## config.mk

```make
export PLATFORM = ihp-sg13g2
export DESIGN_NAME = pattern_scan_ctrl
export DESIGN_NICKNAME = d
export VERILOG_FILES = /design/src/rtl/pattern_scan_ctrl.sv
export SDC_FILE = /design/constraint.sdc
export NUM_CORES = 1
export LEC_CHECK = 0
export BUFFER_PORTS_ARGS = -buffer_cell sg13g2_buf_1
export CAP_MARGIN = 20
export CORE_AREA = 22 22 116 119
export DETAILED_ROUTE_END_ITERATION = 8
export DIE_AREA = 0 0 138 141
export PLACE_DENSITY_LB_ADDON = 0.05
export SYNTH_ARGS = -nofsm -noshare
export SYNTH_HDL_FRONTEND = slang
export SYNTH_SLANG_ARGS = --single-unit
```

## constraint.sdc

```tcl
create_clock -name clk -period 2 [get_ports clk]
set_input_delay 0.2 -clock clk [delete_from_list [all_inputs] [get_ports clk]]
set_output_delay 0.2 -clock clk [all_outputs]
set_load 0.02 [all_outputs]
```

## src/rtl/pattern_scan_ctrl.sv

```systemverilog
// rtl/pattern_scan_ctrl.sv - runtime-programmable serial pattern scan controller
// Idle-input timeout is compiled in only when PATTERN_SCAN_TIMEOUT_EN is defined.
module pattern_scan_ctrl #(
  parameter int PAT_W       = 4,
  parameter int DATA_W      = 8,
  parameter int CNT_W       = 8,
  parameter int LEN_W       = $clog2(PAT_W) + 1,
  parameter int TIMEOUT_CYC = 64
) (
  input  logic              clk,
  input  logic              rst,
  input  logic              cfg_we,
  input  logic [PAT_W-1:0]  cfg_pattern,
  input  logic [LEN_W-1:0]  cfg_len,
  input  logic              cfg_overlap,
  input  logic [CNT_W-1:0]  cfg_max_hits,
  input  logic              start,
  input  logic              abort,
  input  logic              in_valid,
  input  logic [DATA_W-1:0] in_data,
  output logic              in_ready,
  output logic              detected,
  output logic [CNT_W-1:0]  hit_count,
  output logic              busy,
  output logic              done,
  output logic              cfg_err,
  output logic              timeout,
  output logic [1:0]        prs_st
);

  localparam int IDX_W = (DATA_W > 1) ? $clog2(DATA_W) : 1;
  localparam logic [LEN_W-1:0] LEN_MAX = LEN_W'(PAT_W);
  localparam logic [IDX_W-1:0] IDX_MSB = IDX_W'(DATA_W - 1);
  localparam logic [CNT_W-1:0] CNT_SAT = '1;

  typedef enum logic [1:0] {
    S_IDLE  = 2'd0,
    S_ARMED = 2'd1,
    S_SHIFT = 2'd2,
    S_DONE  = 2'd3
  } state_t;

  state_t state, state_next;

  logic [PAT_W-1:0]  pat_r;
  logic [LEN_W-1:0]  len_r;
  logic              ovl_r;
  logic [CNT_W-1:0]  max_r;
  logic [DATA_W-1:0] word_r;
  logic [IDX_W-1:0]  bit_idx;
  logic [PAT_W-1:0]  hist, hist_next, len_mask;
  logic [LEN_W-1:0]  fill, fill_next;
  logic [CNT_W-1:0]  hit_inc;
  logic              len_ok, handshake, match, budget_hit, tmo_hit;

  // Only the low len bits of history take part in the compare.
  always_comb begin
    len_mask = '0;
    for (int i = 0; i < PAT_W; i++) begin
      len_mask[i] = (i < int'(len_r));
    end
  end

  assign len_ok     = (len_r != '0) && (len_r <= LEN_MAX);
  assign hist_next  = {hist[PAT_W-2:0], word_r[bit_idx]};
  assign fill_next  = (fill == LEN_MAX) ? fill : fill + LEN_W'(1);
  assign hit_inc    = (hit_count == CNT_SAT) ? hit_count : hit_count + CNT_W'(1);
  assign handshake  = in_valid && in_ready;
  assign match      = (state == S_SHIFT) && (fill_next >= len_r) &&
                      (((hist_next ^ pat_r) & len_mask) == '0);
  assign budget_hit = match && (max_r != '0) && (hit_inc == max_r);

`ifdef PATTERN_SCAN_TIMEOUT_EN
  localparam int TMO_W = $clog2(TIMEOUT_CYC + 1);
  localparam logic [TMO_W-1:0] TMO_LAST = TMO_W'(TIMEOUT_CYC - 1);

  logic [TMO_W-1:0] tmo_cnt;
  logic             timeout_r;

  assign tmo_hit = (state == S_ARMED) && !in_valid && (tmo_cnt == TMO_LAST);
  assign timeout = timeout_r;

  always_ff @(posedge clk) begin
    if (rst) begin
      tmo_cnt   <= '0;
      timeout_r <= 1'b0;
    end else begin
      timeout_r <= tmo_hit && !abort;
      if ((state == S_ARMED) && (state_next == S_ARMED) && !in_valid)
        tmo_cnt <= tmo_cnt + TMO_W'(1);
      else
        tmo_cnt <= '0;
    end
  end
`else
  logic tmo_unused;
  assign tmo_unused = (TIMEOUT_CYC != 0);
  assign tmo_hit    = 1'b0;
  assign timeout    = 1'b0;
`endif

  always_ff @(posedge clk) begin
    if (rst) state <= S_IDLE;
    else     state <= state_next;
  end

  always_comb begin
    state_next = state;
    in_ready   = 1'b0;
    busy       = 1'b0;
    done       = 1'b0;
    prs_st     = state;
    case (state)
      S_IDLE: begin
        if (start && len_ok) state_next = S_ARMED;
      end
      S_ARMED: begin
        in_ready = 1'b1;
        busy     = 1'b1;
        if (handshake)    state_next = S_SHIFT;
        else if (tmo_hit) state_next = S_DONE;
      end
      S_SHIFT: begin
        busy = 1'b1;
        if (budget_hit)          state_next = S_DONE;
        else if (bit_idx == '0)  state_next = S_ARMED;
      end
      S_DONE: begin
        done       = 1'b1;
        state_next = S_IDLE;
      end
      default: state_next = S_IDLE;
    endcase
    if (abort) state_next = S_IDLE;
  end

  always_ff @(posedge clk) begin
    if (rst) begin
      pat_r     <= PAT_W'(4'b1011);
      len_r     <= LEN_W'(4);
      ovl_r     <= 1'b0;
      max_r     <= '0;
      word_r    <= '0;
      bit_idx   <= '0;
      hist      <= '0;
      fill      <= '0;
      hit_count <= '0;
      detected  <= 1'b0;
      cfg_err   <= 1'b0;
    end else begin
      detected <= 1'b0;
      cfg_err  <= 1'b0;
      if (!abort) begin
        case (state)
          S_IDLE: begin
            // start evaluates len_r, so a same-cycle cfg_we lands after it.
            if (cfg_we) begin
              pat_r <= cfg_pattern;
              len_r <= cfg_len;
              ovl_r <= cfg_overlap;
              max_r <= cfg_max_hits;
            end
            if (start) begin
              if (len_ok) begin
                hit_count <= '0;
                hist      <= '0;
                fill      <= '0;
              end else begin
                cfg_err <= 1'b1;
              end
            end
          end
          S_ARMED: begin
            if (handshake) begin
              word_r  <= in_data;
              bit_idx <= IDX_MSB;
            end
          end
          S_SHIFT: begin
            hist    <= hist_next;
            bit_idx <= bit_idx - IDX_W'(1);
            if (match) begin
              detected  <= 1'b1;
              hit_count <= hit_inc;
              fill      <= ovl_r ? fill_next : '0;
            end else begin
              fill <= fill_next;
            end
          end
          default: ;
        endcase
      end
    end
  end

endmodule
```

==> results of run 1 <==
==> final timing paths <==
kind / slack [ns] / depth (start not counted) / end
setup / recovery: 0.42 / 6 / prs_st[1]
hold / removal: 0.14 / 3 / ovl_r
setup reg to reg: 0.42 / 6 / prs_st[1]
hold reg to reg: 0.31 / 2 / word_r[3]
==> metrics by stage <==
step / hold slack, ns / power [mW] / cells
final: 0.138 / 1.75 / 451
after floorplan: 0.277 / 1.36 / 396
after CTS: 0.126 / 1.76 / 451
after detailed placement: 0.294 / 1.40 / 439
after global routing: 0.118 / 1.81 / 451
after global placement: 0.288 / 1.40 / 439
==> synthesized netlist by cell type (6+ instances only) <==
master	instances	area, um^2
a21o_1	6	76.2
a21oi_1	45	408
a221oi_1	8	116
a22oi_1	8	86.8
buf_1	17	123
dfrbpq_1	45	2200
inv_1	17	92.5
mux2_1	8	145
nand2_1	71	515
nand2b_1	12	109
nand3_1	15	136
nor2_1	22	160
nor2b_1	8	72.6
nor3_1	7	63.5
o21ai_1	13	118
==> area by class of cell <==
cell class                 count  area (um^2)
timing repair buffer          61          443
inverter                      17         92.5
tie                           46          334
clock inverter                 3         16.3
multi-input combinational    270         2630
sequential                    45         2200
clock buffer                   9          131
fill                         471         2990
==> registers in the layout, summed over array words and instances (netlist names) <==
register / cells
max_r: 8
hit_count: 8
cfg_err: 1
ovl_r: 1
word_r: 8
fill: 3
pat_r: 4
prs_st: 2
hist: 3
len_r: 3
detected: 1
bit_idx: 3
==> cells in the final DEF (no fill, tap or decap), types with 6 or more instances in the layout <==
cell type,netlist,final
nor3_1,7,7
a21o_1,6,6
buf_4,0,9
nand2_1,71,71
a221oi_1,8,8
nand2b_1,12,12
nor2_1,22,22
tiehi,1,45
buf_1,17,61
nor2b_1,8,8
a22oi_1,8,8
dfrbpq_1,45,45
nand3_1,15,15
inv_1,17,20
mux2_1,8,8
o21ai_1,13,13
a21oi_1,45,45
==> worst max-delay path: stages, from the launching register on <==
cell,delay (ns)
dfrbpq_1,0.27
mux2_1,0.20
mux4_1,0.22
mux2_2,0.19
nor4_2,0.25
nand4_1,0.19
o21ai_1,0.12
==> power groups by stage <==
stage                     Combinational [mW]  Sequential (mW)  Clock (mW)
after detailed placement               0.135             1.26           0
final                                  0.137             1.25       0.364
after floorplan                       0.0960             1.26           0
after CTS                              0.135             1.25       0.380
after global routing                   0.153             1.25       0.410
after global placement                 0.133             1.26           0
==> cell families (layout without fill, tap and decap cells) <==
kind of cell / count (synthesis) / after routing / share of synthesized area
mux: 10 / 10 / 0.0399
xor+xnor: 6 / 6 / 0.0171
flops: 45 / 45 / 0.433
compound gates: 81 / 81 / 0.161
buf+inv: 35 / 90 / 0.0470
simple gates: 173 / 173 / 0.299
other cells: 2 / 46 / 0.00285
==> per-layer routing <==
layer,track usage,part of all wire
Metal4,0,0.030
Metal2,0.177,0.48
Metal3,0.123,0.49
Metal5,0,0
==> metrics.csv, run 1 <==
stage;metric;value;unit
run_status;status;completed;
synth;synthesized flop and latch total;45;
finish;Antenna Diode Count;0;
cts;cell chosen for the clock root;buf_4;
grt;pin count of the biggest net entering global routing;9;
sta;maximum frequency from static timing analysis;633;MHz
grt;global-route wire length before repair;16200;um
cts;setup repair bufs after CTS;0;
sta;Slew headroom;0.780;
die;Tapcell Cnt;0;
cts;TritonCTS clock tree;built;
sta;worst setup margin;0.419;ns
critical_path;sort of element at the end of the critical path;flip-flop;
drt;drt first pass iters;4;
cts;Max H-tree Level;3;
pwr;IR Drop Worst-Case VDD;0.00320;V
critical_path;source of the critical timing path;bit_idx[1];
finish;fin nets;480;
synth;Most used DFF post-synth;dfrbpq_1;
sta;number of max-fanout violations in the final report;0;
finish;final core utilization;0.662;
hold_path;Hold/Removal Path Class;in2reg;
drt;DRT Wirelength;10200;um
drt;WL per Instance;22.6;um
synth;share of the yosys chip area belonging to registers;0.433;
sta;final hold violation count;0;
critical_path;Worst EP arrival;1.68;ns
pwr;internal cell power;1.46;mW
cts;source-to-sink clock delay at the later pin of the worst-skew pair;0.23;ns
pwr;leakage power;204;nW
die;initial core utilization;0.576;
drt;remaining routing DRC violations;0;
hold_path;startpoint of the most critical hold path;cfg_overlap;
die;Die W;138;um
cts;TritonCTS Buffers;9;
placement;input/output buffers;44;
drt;Metal3 WL post-DR;5010;um
synth;cell area after technology mapping;5090;um^2
die;number of rows in the core area;25;
placement;post-place instance area;5710;um^2
placement;Placement Setup Slack;0.448;ns
sta;final count of pins violating max slew;0;
pwr;portion of total power attributed to the clock network;0.208;
cts;hold buffers post-CTS;0;
placement;half-perimeter wire length after placement;8280;um
pwr;net switching share of the total power;0.168;
synth;synth unique cells;34;
pwr;P_sw;293;uW
cts;Clk pin slew, worst setup/hold paths;0.05;ns
die;placeable core area;8850;um^2
cts;maximum number of buffers from clock root to sink;2;
die;floorplan die height;141;um
sta;Least-Margin Pin Slew;0.551;ns
grt;residual overflow from global routing;0;
pwr;fraction of power consumed by sequential logic;0.714;
critical_path;reg-to-reg critical path startpoint;bit_idx[1];
critical_path;launching element type of the critical path;flip-flop;
finish;Layout area overhead;15.0;%
synth;Syn Inst Count;352;
grt;number of global-route vias before repair;2676;
sta;clk_skew;0.00543;ns
critical_path;worst setup path category;reg2reg;
placement;routability congestion estimate;0.527;
pwr;PD cells;299;nW/um^2
grt;gr usage total;0.0734;
drt;total Metal4 wirelength after detailed routing;304;um
grt;initial antenna violation count;0;
drt;Via density;5.88;
sta;endpoints failing setup;0;
sta;unrepaired setup endpoints after global routing;false;
critical_path;biggest fanout along the worst timing path;7;
pwr;proportion of power drawn by combinational gates;0.078;
sta;crit share post-route;0.790;
synth;Synth warnings;1;
sta;accumulated negative setup slack;0;ns
die;Boundary Pins;46;
finish;area of all placed cells without fillers;5860;um^2
cts;number of sinks on the clock net;45;
finish;share of post-route cells with drive strength above 1;0.0333;
drt;DR iter-0 viols;152;
critical_path;CP required;2.10;ns
sta;minimum clock period after layout;1.58;ns
die;Die Outline Area;19500;um^2
drt;antenna violation net count after detailed routing;0;
flow_run;max-capacitance violation count;0;
cts;post-cts repair resize count;0;
drt;wire length on Metal2;4880;um
synth;mean post-synth cell area;14.5;um^2
drt;total via count after detailed routing;2654;
No activity file was read; power rests on OpenSTA's default activity.
==> run 2, diff against run 1 <==
--- a/config.mk
+++ b/config.mk
@@ -5,11 +5,12 @@
 export SDC_FILE = /design/constraint.sdc
 export NUM_CORES = 1
 export LEC_CHECK = 0
+export ABC_AREA = 1
 export BUFFER_PORTS_ARGS = -buffer_cell sg13g2_buf_1
 export CAP_MARGIN = 20
-export CORE_AREA = 22 22 116 119
+export CORE_AREA = 22 22 118 121
 export DETAILED_ROUTE_END_ITERATION = 8
-export DIE_AREA = 0 0 138 141
+export DIE_AREA = 0 0 140 143
 export PLACE_DENSITY_LB_ADDON = 0.05
 export SYNTH_ARGS = -nofsm -noshare
 export SYNTH_HDL_FRONTEND = slang
==> constraint.sdc (replaced) <==
create_clock -name clk -period 1.4 [get_ports clk]
set_input_delay 0.14 -clock clk [delete_from_list [all_inputs] [get_ports clk]]
set_output_delay 0.14 -clock clk [all_outputs]
set_load 0.02 [all_outputs]
==> run 2 against run 1 <==
Against the previous run:
- the run now ends with setup timing unresolved
- die area is 2.9% higher
- flip-flop and latch count stayed put
- register-to-register slack worse by 0.47 ns
==> metrics.csv, run 2 <==
stage;metric;value;unit
run_status;status;finished with violations;
run_status;failing checks;setup timing;
synth;synthesized flop and latch total;45;
drt;DRT Wirelength;9000;um
hold_path;startpoint of the most critical hold path;cfg_len[0];
critical_path;library cell appearing most often on the critical path;nand3_1;
synth;complex-gate fraction of the synthesized area;0.171;
drt;remaining routing DRC violations;0;
finish;most frequent standard cell in the layout excluding fill and tap cells;buf_1;
die;floorplan die height;143;um
finish;commonest cells after routing, fill and taps aside;buf_1 (97), inv_1 (50), tiehi (45), nand2_1 (42), a21oi_1 (41);
synth;top area cells in the synthesized netlist;dfrbpq_1 (48%), a21oi_1 (9.4%), nand2_1 (7.8%);
sta;number of max-fanout violations in the final report;0;
finish;number of fill cells;540;
cts;source-to-sink clock delay at the later pin of the worst-skew pair;0.24;ns
sta;Slew headroom;0.906;
die;number of rows in the core area;26;
cts;TritonCTS clock tree;built;
critical_path;worst setup path category;reg2reg;
synth;area share of the largest cell type after synthesis;0.484;
grt;number of global-route vias before repair;2415;
sta;final hold violation count;0;
cts;Clk pin slew, worst setup/hold paths;0.05;ns
synth;main combinational cell family by area after synthesis;simple AND/OR/NAND/NOR gates;
critical_path;crit-path cells;nand3_1 -> nor3_2 -> nand4_1 -> buf_4 -> nand2_2 -> xnor2_1 -> nand2_1 -> nor2_1 -> nand3_1 -> nand2_2 -> nand3_1 -> nand2_1 -> nor2b_2;
critical_path;cell with the biggest individual delay on the critical path;dfrbpq_2;
grt;pin count of the biggest net entering global routing;9;
finish;fin nets;501;
drt;WL per Instance;18.9;um
cts;TritonCTS Buffers;9;
synth;largest area contributor in the netlist;dfrbpq_1;
flow_run;max-capacitance violation count;0;
critical_path;sort of element at the end of the critical path;flip-flop;
sta;crit share post-route;1.04;
drt;total via count after detailed routing;2338;
finish;Antenna Diode Count;0;
die;Tapcell Cnt;0;
finish;Layout area overhead;28.4;%
synth;fraction of synthesized cell area in xor and xnor cells;0.0478;
cts;maximum number of buffers from clock root to sink;2;
critical_path;biggest cell delay along the critical path;0.19;ns
cts;number of sinks on the clock net;45;
critical_path;launching element type of the critical path;flip-flop;
finish;top flop regs;hit_count x8, max_r x8, word_r x8;
sta;worst setup margin;-0.0555;ns
critical_path;CP required;1.53;ns
synth;cell area after technology mapping;4560;um^2
sta;endpoints failing setup;2;
drt;Via density;4.91;
sta;hold slack;0.0492;ns
grt;initial antenna violation count;0;
cts;Max H-tree Level;3;
critical_path;reg-to-reg critical path startpoint;hit_count[1];
sta;unrepaired setup endpoints after global routing;true;
critical_path;Crit path buffers/inverters;1;
grt;residual overflow from global routing;0;
synth;dominant cell by count in the synthesized netlist;inv_1;
hold_path;Hold/Removal Path Class;in2reg;
pwr;PD cells;480;nW/um^2
critical_path;Worst EP arrival;1.59;ns
die;Die Outline Area;20000;um^2
grt;global-route wire length before repair;14200;um
die;Boundary Pins;46;
synth;share of the yosys chip area belonging to registers;0.484;
critical_path;biggest fanout along the worst timing path;7;
synth;most frequent cells after synthesis;inv_1 (50), nand2_1 (49), a21oi_1 (47);
cts;cell chosen for the clock root;buf_4;
finish;share of post-route cells with drive strength above 1;0.128;
sta;clk_skew;0.00803;ns
synth;Most used DFF post-synth;dfrbpq_1;
drt;drt first pass iters;4;
synth;synth unique cells;28;
grt;gr usage total;0.0635;
placement;half-perimeter wire length after placement;7020;um
pwr;leakage power;236;nW
sta;maximum frequency from static timing analysis;687;MHz
drt;antenna violation net count after detailed routing;0;
sta;accumulated negative setup slack;-0.0929;ns
pwr;IR Drop Worst-Case VDD;0.00438;V
die;initial core utilization;0.485;
placement;routability congestion estimate;0.515;
drt;DR iter-0 viols;92;
pwr;total design power;2.81;mW
sta;Least-Margin Pin Slew;0.235;ns
synth;multiplexer fraction of the synthesized cell area;0;
synth;Syn Inst Count;326;
die;placeable core area;9390;um^2
critical_path;source of the critical timing path;hit_count[1];
synth;mean post-synth cell area;14.0;um^2
sta;minimum clock period after layout;1.46;ns
placement;input/output buffers;44;
die;Die W;140;um
synth;fraction of the mapped netlist area in simple logic gates;0.215;
synth;Synth warnings;1;
critical_path;delay-heaviest family, CP;simple AND/OR/NAND/NOR gates;
sta;final count of pins violating max slew;0;
[run 2: changes by cell type in the layout (fill, tap and decap cells not counted), sizes merged, moves of 7 or more]
cell and delta:
o21ai +21, nand2b -7, nor4 -7, buf +43, mux2 -9, nand2 -16, inv +34, a221oi -8
xnor2 +9
[run 2: metrics by stage]
| step | cell area (um^2) | instances | utilization | worst slack (ns) |
|---|---|---|---|---|
| CTS | 5690 | 471 | 0.606 | -0.0524 |
| finish | 5850 | 476 | 0.623 | -0.0555 |
| global route | 5850 | 476 | 0.623 | -0.237 |
| detailed placement | 5480 | 452 | 0.584 | -0.0943 |
| global placement | 5480 | 452 | 0.584 | -0.0665 |
| floorplan | 4880 | 370 | - | -0.107 |
[run 2: cell families after synthesis]
| kind of cell | Yosys count |
|---|---|
| flops | 45 |
| compound gates | 85 |
| simple gates | 118 |
| xor+xnor | 15 |
| buf+inv | 61 |
| other cells | 2 |
[run 2: routing by layer]
metal / vias up / global-route usage / wire length [um]
Metal1: 1329 / - / -
Metal2: 972 / 0.173 / 5220
Metal3: 37 / 0.0925 / 3600
Metal4: 0 / 0 / 187
Metal5: - / 0 / 0
[run 2: timing repair]
item | CTS | global route
gates resized for setup | 3 | 30
hold buffers | 0 | 0
setup endpoints to repair | 10 | 18
cloned | 0 | 0
setup buffers | 3 | 5
pin swaps | 7 | 4
[run 2: cell type report]
cell class	count	area (um^2)	area share
flip-flops and latches	45	2220	0.379
multi-input cells	218	2080	0.355
repair buffers	100	758	0.130
clock buffers	13	160	0.0273
clock inverters	3	16.3	0.00279
inverters	51	288	0.0493
tie cells	46	334	0.0571
[run 2: tightest hold or removal path, cell delays in order]
cell,delay [ns]
buf_1,0.05
inv_1,0.03
a21oi_1,0.05
[run 2: path summary, 6_finish.rpt]
check / end / cells past startpoint / slack (ns)
max: prs_st[0] / 13 / -0.06
min reg2reg: ovl_r / 2 / 0.30
max reg2reg: prs_st[0] / 13 / -0.06
min: len_r[0] / 3 / 0.05
[run 2: where the power goes]
part,switching [mW],internal [mW],total [mW]
combinational,0.217,0.149,0.366
clock,0.310,0.275,0.585
sequential,0.0371,1.82,1.86
